$ cat src/rtl/clz_norm_pipe_pkg.sv
// Shared constants and types for the leading-zero/one counter and normaliser.
package clz_pkg;

    localparam logic CLZ_MODE_ZEROS = 1'b0;
    localparam logic CLZ_MODE_ONES  = 1'b1;

    localparam int unsigned CLZ_MAX_WIDTH = 128;
    localparam int unsigned CLZ_MAX_CW    = 8;

    function automatic int unsigned CLOG2(input int unsigned value);
        int unsigned res;
        res = 0;
        while ((32'd1 << res) < value) begin
            res++;
        end
        return res;
    endfunction

    // S1->S2 payload at the widest supported configuration.
    typedef struct packed {
        logic [CLZ_MAX_WIDTH-1:0] data;
        logic [CLZ_MAX_CW-1:0]    count;
        logic                     all;
    } clz_payload_t;

endpackage

$ cat src/rtl/clz_norm_pipe_tree.sv
// Combinational leading-zero detector: 2-bit encoders feeding a merge tree.
module clz_tree
    import clz_pkg::*;
#(
    parameter int unsigned WIDTH = 32
) (
    input  logic [WIDTH-1:0]        data,
    output logic [CLOG2(WIDTH)-1:0] pos,
    output logic                    valid
);

    localparam int unsigned LW    = CLOG2(WIDTH);
    localparam int unsigned NODES = WIDTH / 2;

    always_comb begin
        logic [LW-1:0] node_pos [NODES];
        logic          node_vld [NODES];

        // Node 0 covers the most significant pair.
        for (int unsigned i = 0; i < NODES; i++) begin
            node_vld[i]    = data[WIDTH-1-2*i] | data[WIDTH-2-2*i];
            node_pos[i]    = '0;
            node_pos[i][0] = ~data[WIDTH-1-2*i];
        end

        // Merges are done in place: node j reads 2j and 2j+1, which are never below j.
        for (int unsigned lvl = 1; lvl < LW; lvl++) begin
            for (int unsigned j = 0; j < (NODES >> lvl); j++) begin
                if (node_vld[2*j]) begin
                    node_pos[j] = node_pos[2*j];
                end else begin
                    node_pos[j]      = node_pos[2*j+1];
                    node_pos[j][lvl] = 1'b1;
                end
                node_vld[j] = node_vld[2*j] | node_vld[2*j+1];
            end
        end

        pos   = node_pos[0];
        valid = node_vld[0];
    end

endmodule

$ cat src/rtl/clz_norm_pipe.sv
// Two-stage leading-zero/one counter and normaliser with valid/ready handshakes.
// Define CLZ_NORM_SHIFTER_EN to build the normalising barrel shifter; otherwise out_norm is 0.
module clz_norm_pipe
    import clz_pkg::*;
#(
    parameter  int unsigned WIDTH = 32,
    localparam int unsigned CW    = CLOG2(WIDTH) + 1
) (
    input  logic             clk,
    input  logic             rst_n,
    input  logic             in_valid,
    output logic             in_ready,
    input  logic [WIDTH-1:0] in_data,
    input  logic             in_mode,
    output logic             out_valid,
    input  logic             out_ready,
    output logic [CW-1:0]    out_count,
    output logic             out_all,
    output logic [WIDTH-1:0] out_norm
);

    typedef struct packed {
`ifdef CLZ_NORM_SHIFTER_EN
        logic [WIDTH-1:0] data;
`endif
        logic [CW-1:0]    count;
        logic             all;
    } s1_payload_t;

    logic [WIDTH-1:0] tree_data;
    logic [CW-2:0]    tree_pos;
    logic             tree_valid;

    logic             in_xfer;
    logic             s2_load;

    logic             s1_valid_q, s1_valid_d;
    s1_payload_t      s1_q, s1_d;
    logic             s2_valid_q, s2_valid_d;
    logic [CW-1:0]    s2_count_q, s2_count_d;
    logic             s2_all_q, s2_all_d;

    assign tree_data = (in_mode == CLZ_MODE_ONES) ? ~in_data : in_data;

    clz_tree #(
        .WIDTH (WIDTH)
    ) u_tree (
        .data  (tree_data),
        .pos   (tree_pos),
        .valid (tree_valid)
    );

    always_comb begin
        s2_load  = s1_valid_q && (!s2_valid_q || out_ready);
        in_ready = !s1_valid_q || s2_load;
        in_xfer  = in_valid && in_ready;

        s1_d = s1_q;
        if (in_xfer) begin
            s1_d.all   = !tree_valid;
            s1_d.count = tree_valid ? {1'b0, tree_pos} : CW'(WIDTH);
`ifdef CLZ_NORM_SHIFTER_EN
            s1_d.data  = in_data;
`endif
        end

        s1_valid_d = in_xfer ? 1'b1 : (s2_load ? 1'b0 : s1_valid_q);
        s2_valid_d = s2_load ? 1'b1 : (out_ready ? 1'b0 : s2_valid_q);

        s2_count_d = s2_count_q;
        s2_all_d   = s2_all_q;
        if (s2_load) begin
            s2_count_d = s1_q.count;
            s2_all_d   = s1_q.all;
        end
    end

    always_ff @(posedge clk or negedge rst_n) begin
        if (!rst_n) begin
            s1_valid_q <= 1'b0;
            s1_q       <= '0;
            s2_valid_q <= 1'b0;
            s2_count_q <= '0;
            s2_all_q   <= 1'b0;
        end else begin
            s1_valid_q <= s1_valid_d;
            s1_q       <= s1_d;
            s2_valid_q <= s2_valid_d;
            s2_count_q <= s2_count_d;
            s2_all_q   <= s2_all_d;
        end
    end

`ifdef CLZ_NORM_SHIFTER_EN
    logic [WIDTH-1:0] s2_norm_q, s2_norm_d;
    logic [WIDTH-1:0] norm_sh;

    // An all-equal operand has count WIDTH, whose low bits are zero, so it is forced to 0 explicitly.
    always_comb begin
        norm_sh = s1_q.data;
        for (int unsigned k = 0; k < CW - 1; k++) begin
            if (s1_q.count[k]) begin
                norm_sh = norm_sh << (1 << k);
            end
        end
        if (s1_q.all) begin
            norm_sh = '0;
        end

        s2_norm_d = s2_load ? norm_sh : s2_norm_q;
    end

    always_ff @(posedge clk or negedge rst_n) begin
        if (!rst_n) begin
            s2_norm_q <= '0;
        end else begin
            s2_norm_q <= s2_norm_d;
        end
    end

    assign out_norm = s2_norm_q;
`else
    assign out_norm = '0;
`endif

    assign out_valid = s2_valid_q;
    assign out_count = s2_count_q;
    assign out_all   = s2_all_q;

endmodule

$ cat config.mk
export PLATFORM = asap7
export DESIGN_NAME = clz_norm_pipe
export DESIGN_NICKNAME = d
export VERILOG_FILES = /design/src/rtl/clz_norm_pipe_pkg.sv /design/src/rtl/clz_norm_pipe_tree.sv /design/src/rtl/clz_norm_pipe.sv
export SDC_FILE = /design/constraint.sdc
export NUM_CORES = 1
export LEC_CHECK = 0
export ABC_AREA = 1
export BUFFER_PORTS_ARGS = -buffer_cell BUFx2_ASAP7_75t_R
export CAP_MARGIN = 20
export CORE_MARGIN = 1.2
export CORE_UTILIZATION = 50
export CORNER = WC
export CTS_CLUSTER_DIAMETER = 5
export DETAILED_ROUTE_END_ITERATION = 6
export GPL_ROUTABILITY_DRIVEN = 0
export PLACE_DENSITY_LB_ADDON = 0.15
export SLEW_MARGIN = 30
export SYNTH_ARGS = -nofsm -noshare
export SYNTH_HDL_FRONTEND = slang
export SYNTH_SLANG_ARGS = --single-unit
$ cat constraint.sdc
# times in ps, capacitances in fF
create_clock -name clk -period 448 [get_ports clk]
set_clock_uncertainty 5 [all_clocks]
set_input_delay 89.6 -clock clk [delete_from_list [all_inputs] [get_ports clk]]
set_output_delay 89.6 -clock clk [all_outputs]
set_load 2 [all_outputs]
==> results of run 1 <==
-- cell usage in the layout, fill, tap and decap left out, drive strengths merged --
cell type  instances
OR3                4
XNOR2              8
OAI21             23
AOI21             21
DFFASRHQN         14
AO21              13
INV               42
NAND3              5
NOR3               1
BUF               82
AND2               3
AOI22              2
TIEHI             14
OA21               2
NAND2             26
TIELO             32
XOR2              14
NOR2              32
-- path summary, 6_finish.rpt --
path / end / startpoint
max in group asynchronous: s1_q[1] / rst_n
min in group clk: s1_valid_q / in_valid
hold reg to reg: s1_q[6] / s1_q[6]
setup reg to reg: s1_q[6] / s1_valid_q
setup / recovery: s1_q[4] / in_mode
hold / removal: out_count[2] / rst_n
-- layout make-up --
type | count | area [µm²]
Clock buffer | 4 | 0.394
Fill cell | 328 | 19.7
Inverter | 42 | 1.94
Multi-Input combinational cell | 154 | 17.5
Sequential cell | 14 | 5.31
Tap cell | 54 | 1.57
Tie cell | 46 | 2.01
Timing Repair Buffer | 78 | 5.88
-- routing by layer --
| metal | up-vias | wire length (µm) |
|---|---|---|
| M1 | 867 | - |
| M2 | 965 | 159 |
| M3 | 96 | 195 |
| M4 | 47 | 39 |
| M5 | 0 | 43 |
| M6 | 0 | 0 |
| M7 | - | 0 |
-- per-stage QoR --
stage                     setup WS (ps)  utilization  setup TNS, ps  cells  instance area [µm²]
after detailed placement          -18.2        0.630          -61.9    388                 34.2
after global routing               38.8        0.637              0    392                 34.6
after global placement            -12.1        0.630          -40.8    388                 34.2
after floorplan                    20.3            -              0    296                 30.2
after CTS                          51.9        0.637              0    392                 34.6
final                              53.6        0.637              0    392                 34.6
-- worst max-delay path: stages --
cell and delay [ps]:
BUFx2 41, BUFx6f 53, AOI21x1 29, NOR2x1 33, NAND2x2 23, NOR2x2 26
NAND2x2 22, BUFx3 38, NOR2x1 23, NAND2x1 18, AOI22x1 22
-- power groups by stage --
| stage | clock (W) | combinational (W) | sequential [W] |
|---|---|---|---|
| 2_1_floorplan | 0 | 0.0000490 | 0.0000307 |
| 3_3_place_gp | 0 | 0.0000605 | 0.0000309 |
| 3_5_place_dp | 0 | 0.0000610 | 0.0000310 |
| 4_1_cts | 0.0000202 | 0.0000611 | 0.0000304 |
| 5_1_grt | 0.0000211 | 0.0000645 | 0.0000305 |
| 6_report | 0.0000201 | 0.0000605 | 0.0000303 |
-- logic make-up (layout without fill, tap and decap cells) --
group	after synthesis	after routing	synth area share
buf+inv	82	124	0.189
xor+xnor	22	22	0.127
compound gates	61	61	0.240
other cells	2	46	0.00310
simple gates	71	71	0.254
flops	14	14	0.188
-- sequential cells by signal, summed over array words and instances (netlist names) --
register,flops
s1_q,6
out_count,5
out_all,1
out_valid,1
s1_valid_q,1
==> results.py, run 1 <==
metrics = {
    "die": {
        "fp.dieW_um": 9.91,
        "initial_core_util": 0.520,
        "chipHeight_um": 9.91,
        "rows": 27,
        "die_area_um2": 98.3,
        "coreArea_um2": 54.3,
        "io_pins": 78,
    },
    "routing": {
        "postRouteAntennaNets": 0,
        "routedWlPerCell_um": 1.12,
        "via_per_inst": 5.04,
        "drtIter0Drc": 11,
        "num_vias": 1975,
        "dr.pass1.iters": 3,
        "drc": 0,
        "drt-total-wl_um": 438,
    },
    "job": {
        "drv_cap": 0,
    },
    "synthesis": {
        "synthTopCellsByArea": "DFFASRHQNx1 19%, OAI21x1 9.5%, BUFx2 9.3%",
        "avgSynthCellArea_um2": 0.112,
        "synth.most_common_cell": "INVx1",
        "synth-seq-cells": 14,
        "synth.cell_area_um2": 28.2,
        "synth_top_flop_cell": "DFFASRHQNx1",
        "synth.largest_area_cell": "DFFASRHQNx1",
        "async_flop_share": 1.00,
        "ys_top_cells_by_count": "40 x INVx1, 36 x BUFx2, 27 x NOR2x1",
        "synth_cell_type_count": 26,
        "yosysTopAreaCellShare": 0.188,
        "syn_inst": 252,
        "synth_warnings": 1,
        "synth_seq_area_share": 0.188,
    },
    "clock_tree": {
        "ctsRootBufferMaster": "BUFx2",
        "cts_max_level": 1,
        "cts_setup_buffers": 0,
        "clockBufferDepth": 2,
        "hold_buffers": 0,
        "clock-sinks": 14,
        "cts_made_buffers": 3,
        "cts_tree": "done",
        "cts_resized": 0,
        "clk_pin_slew_ps": 39,
        "insertion_delay_ps": 62,
    },
    "run_status": {
        "status": "complete, no violations",
    },
    "finish": {
        "layout.nets": 376,
        "diodes": 0,
        "layout-drive-gt1-share": 0.346,
        "area_growth_pct": 22.6,
    },
    "timing": {
        "drv_slew": 0,
        "setup_violations": 0,
        "max_freq_mhz": 2540,
        "slew-limit-headroom": 0.494,
        "hold_viol": 0,
        "period_needed_ps": 394,
        "holdWs_ps": 21.5,
        "worstMarginPinSlew_ps": 162,
        "rsz0062_at_grt": "no",
        "post-route-period-util": 0.880,
    },
    "setup_path": {
        "cp.required_ps": 472,
        "r2r_cells": 6,
        "worstPathArrival_ps": 418,
        "critPathMaxFanout": 19,
        "critPathKind": "in2reg",
        "crit_path_end_kind": "register",
        "crit_path_start_kind": "input port",
        "reg2reg_slack_ps": 92,
    },
    "global_route": {
        "busiest_layer": "M2",
        "grt_pass1_wl_um": 771,
        "grtUsagem4": 0.0226,
        "grt_pass1_vias": 2000,
        "grt-ovfl-total": 0,
        "grt_max_degree": 20,
        "track_usage": 0.0576,
        "gr-usage-m3": 0.109,
        "grt_use_m2": 0.117,
    },
    "pwr": {
        "switching_share": 0.399,
        "seqPwrFrac": 0.273,
        "power_density_mw_per_mm2": 3210,
        "finalPower_w": 0.000111,
        "p_switching_w": 0.0000443,
        "p_leak_nw": 318,
        "combPwrFrac": 0.545,
        "p_clk_frac": 0.182,
        "peakVddDrop_mv": 0.798,
        "p_int_w": 0.0000664,
    },
    "place": {
        "hpwl_um": 427,
        "io_buffers": 45,
    },
    "worst_hold_path": {
        "hold_class": "in2async",
    },
}
Note: power is estimated with default switching activity, not from simulation.
==> run 2: changes to the inputs <==
--- a/config.mk
+++ b/config.mk
@@ -18,4 +18,6 @@
 export SLEW_MARGIN = 30
 export SYNTH_ARGS = -nofsm -noshare
 export SYNTH_HDL_FRONTEND = slang
+export SYNTH_HIERARCHICAL = 1
+export SYNTH_MINIMUM_KEEP_SIZE = 0
 export SYNTH_SLANG_ARGS = --single-unit
==> run 2 against run 1 <==
First-iteration DRC count increased by 100%. Largest power group unchanged. Critical path depth rose by 3. Total power decreased by 8.4%. Largest cell class unchanged. Highest routed layer unchanged. Register-to-register slack better by 40 ps.
==> results.py, run 2 <==
metrics = {
    "finish": {
        "largest_reg_flops": 6,
        "utilization": 0.674,
        "regMostFlops": "s1_q",
        "design_area_um2": 34.2,
        "layout.nets": 369,
        "layout-drive-gt1-share": 0.453,
        "area_growth_pct": 29.2,
        "diodes": 0,
        "layout.cells.most_common_list": "88 x BUFx2, 35 x INVx1, 32 x XOR2x2, 32 x TIELOx1, 26 x OAI21x1",
        "n_fill_cell": 307,
        "final_common_cell": "BUFx2",
        "layout.cells.non_filler": 383,
    },
    "die": {
        "initial_core_util": 0.522,
        "io_pins": 78,
        "die_area_um2": 93.7,
        "rows": 26,
        "coreArea_um2": 50.8,
        "fp.dieW_um": 9.68,
        "chipHeight_um": 9.68,
    },
    "clock_tree": {
        "clock-sinks": 14,
        "cts_max_level": 1,
        "cts_resized": 0,
        "insertion_delay_ps": 62,
        "cts_tree": "done",
        "cts_made_buffers": 3,
        "cts_setup_buffers": 0,
        "hold_buffers": 0,
        "ctsRootBufferMaster": "BUFx2",
        "clk_pin_slew_ps": 38,
        "clockBufferDepth": 2,
    },
    "place": {
        "io_buffers": 45,
        "dp_cells": 379,
        "hpwl_um": 390,
        "placed_area_um2": 33.8,
    },
    "synthesis": {
        "synth_seq_area_share": 0.200,
        "synthTopCellsByArea": "DFFASRHQNx1 20%, XOR2x2 19%, OAI21x1 11%",
        "synth-seq-cells": 14,
        "synth_cell_type_count": 25,
        "async_flop_share": 1.00,
        "avgSynthCellArea_um2": 0.114,
        "synth.largest_area_cell": "DFFASRHQNx1",
        "yosysTopAreaCellShare": 0.200,
        "ys_top_cells_by_count": "36 x BUFx2, 36 x INVx1, 32 x XOR2x2",
        "synth.cell_area_um2": 26.5,
        "synth_warnings": 33,
        "syn_inst": 232,
        "synth_top_flop_cell": "DFFASRHQNx1",
    },
    "routing": {
        "drc": 0,
        "drt-total-wl_um": 395,
        "wl_m4_um": 51,
        "wl_m2_um": 110,
        "routedWlPerCell_um": 1.03,
        "num_vias": 1853,
        "drtIter0Drc": 22,
        "wl_m3_um": 192,
        "dr.pass1.iters": 4,
        "postRouteAntennaNets": 0,
        "via_per_inst": 4.84,
    },
    "global_route": {
        "grt_pass1_vias": 1978,
        "track_usage": 0.0576,
        "busiest_layer": "M3",
        "grt_pass1_wl_um": 724,
        "grt_max_degree": 16,
        "gr-usage-m3": 0.122,
        "grtUsagem4": 0.0300,
        "grt-ovfl-total": 0,
        "grt_use_m2": 0.0959,
    },
    "setup_path": {
        "cpPeakStageDelay_ps": 49,
        "critPathKind": "in2reg",
        "crit_path_end_kind": "register",
        "critPathMaxFanout": 15,
        "worstPathArrival_ps": 460,
        "r2r_cells": 4,
        "cp_slowest_cell": "XOR2x2",
        "crit_top_cell": "NAND2x1",
        "cp.required_ps": 476,
        "crit_chain": "BUFx2, BUFx6f, XOR2x2, NOR2x1, NAND2x1, NOR2x2, BUFx2, OAI21x1, INVx1, OAI21x1, NAND2x2, AND2x2, NAND2x1, NAND2x1",
        "crit_path_start_kind": "input port",
    },
    "timing": {
        "rsz0062_at_grt": "no",
        "drv_slew": 0,
        "setup_violations": 0,
        "hold_viol": 0,
        "max_freq_mhz": 2320,
        "tns_ps": 0,
        "slew-limit-headroom": 0.679,
        "period_needed_ps": 432,
        "post-route-period-util": 0.964,
        "worstMarginPinSlew_ps": 103,
    },
    "pwr": {
        "power_density_mw_per_mm2": 2970,
        "finalPower_w": 0.000102,
        "p_leak_nw": 352,
        "peakVddDrop_mv": 0.815,
    },
    "worst_hold_path": {
        "hold_class": "in2async",
    },
    "job": {
        "drv_cap": 0,
    },
    "run_status": {
        "status": "complete, no violations",
    },
}
run 2: metal layers:
layer / vias to the layer above / share of wire
M7: - / 0
M5: 0 / 0.10
M6: 0 / 0
M2: 895 / 0.28
M1: 819 / -
M4: 48 / 0.13
M3: 91 / 0.49
run 2: layout make-up:
cell class              count  area (µm²)  area share
clock buffers               4       0.394      0.0115
inverters                  39        1.85      0.0541
multi-input cells         138        16.4       0.479
flip-flops and latches     14        5.31       0.155
well taps                  52        1.52      0.0443
tie cells                  46        2.01      0.0588
repair buffers             90        6.75       0.197
run 2: worst max-delay path, delay by kind of cell:
family	cells	cell delay [ps]
AO/OA/AOI/OAI	2	37
XOR/XNOR	1	49
buffers and inverters	4	124
AND/OR/NAND/NOR	7	156
run 2: final timing paths:
path                       startpoint      endpoint  slack [ps]
setup reg to reg            out_valid       s1_q[0]         133
max in group asynchronous       rst_n    s1_valid_q         387
hold / removal                  rst_n  out_count[1]          22
hold reg to reg               s1_q[2]  out_count[1]          75
min in group clk             in_valid    s1_valid_q          50
setup / recovery              in_mode       s1_q[1]          16
run 2: per-stage QoR:
stage | hold slack (ps) | setup WS (ps)
after floorplan | 56.4 | -24.3
after global placement | 74.9 | -48.3
after detailed placement | 76.2 | -56.4
after CTS | 22.0 | 15.9
after global routing | 21.2 | 2.31
final | 22.0 | 16.2
run 2: cells by family after synthesis:
group,synth area share
buffers and inverters,0.186
flip-flops,0.200
AND/OR/NAND/NOR,0.214
other,0.00330
XOR/XNOR,0.194
AO/OA/AOI/OAI,0.203
run 2: power breakdown:
part           switching, W  internal (W)  leakage [nW]
logic             0.0000299     0.0000275           318
clock network    0.00000897     0.0000112          6.13
registers        0.00000153     0.0000222          28.5
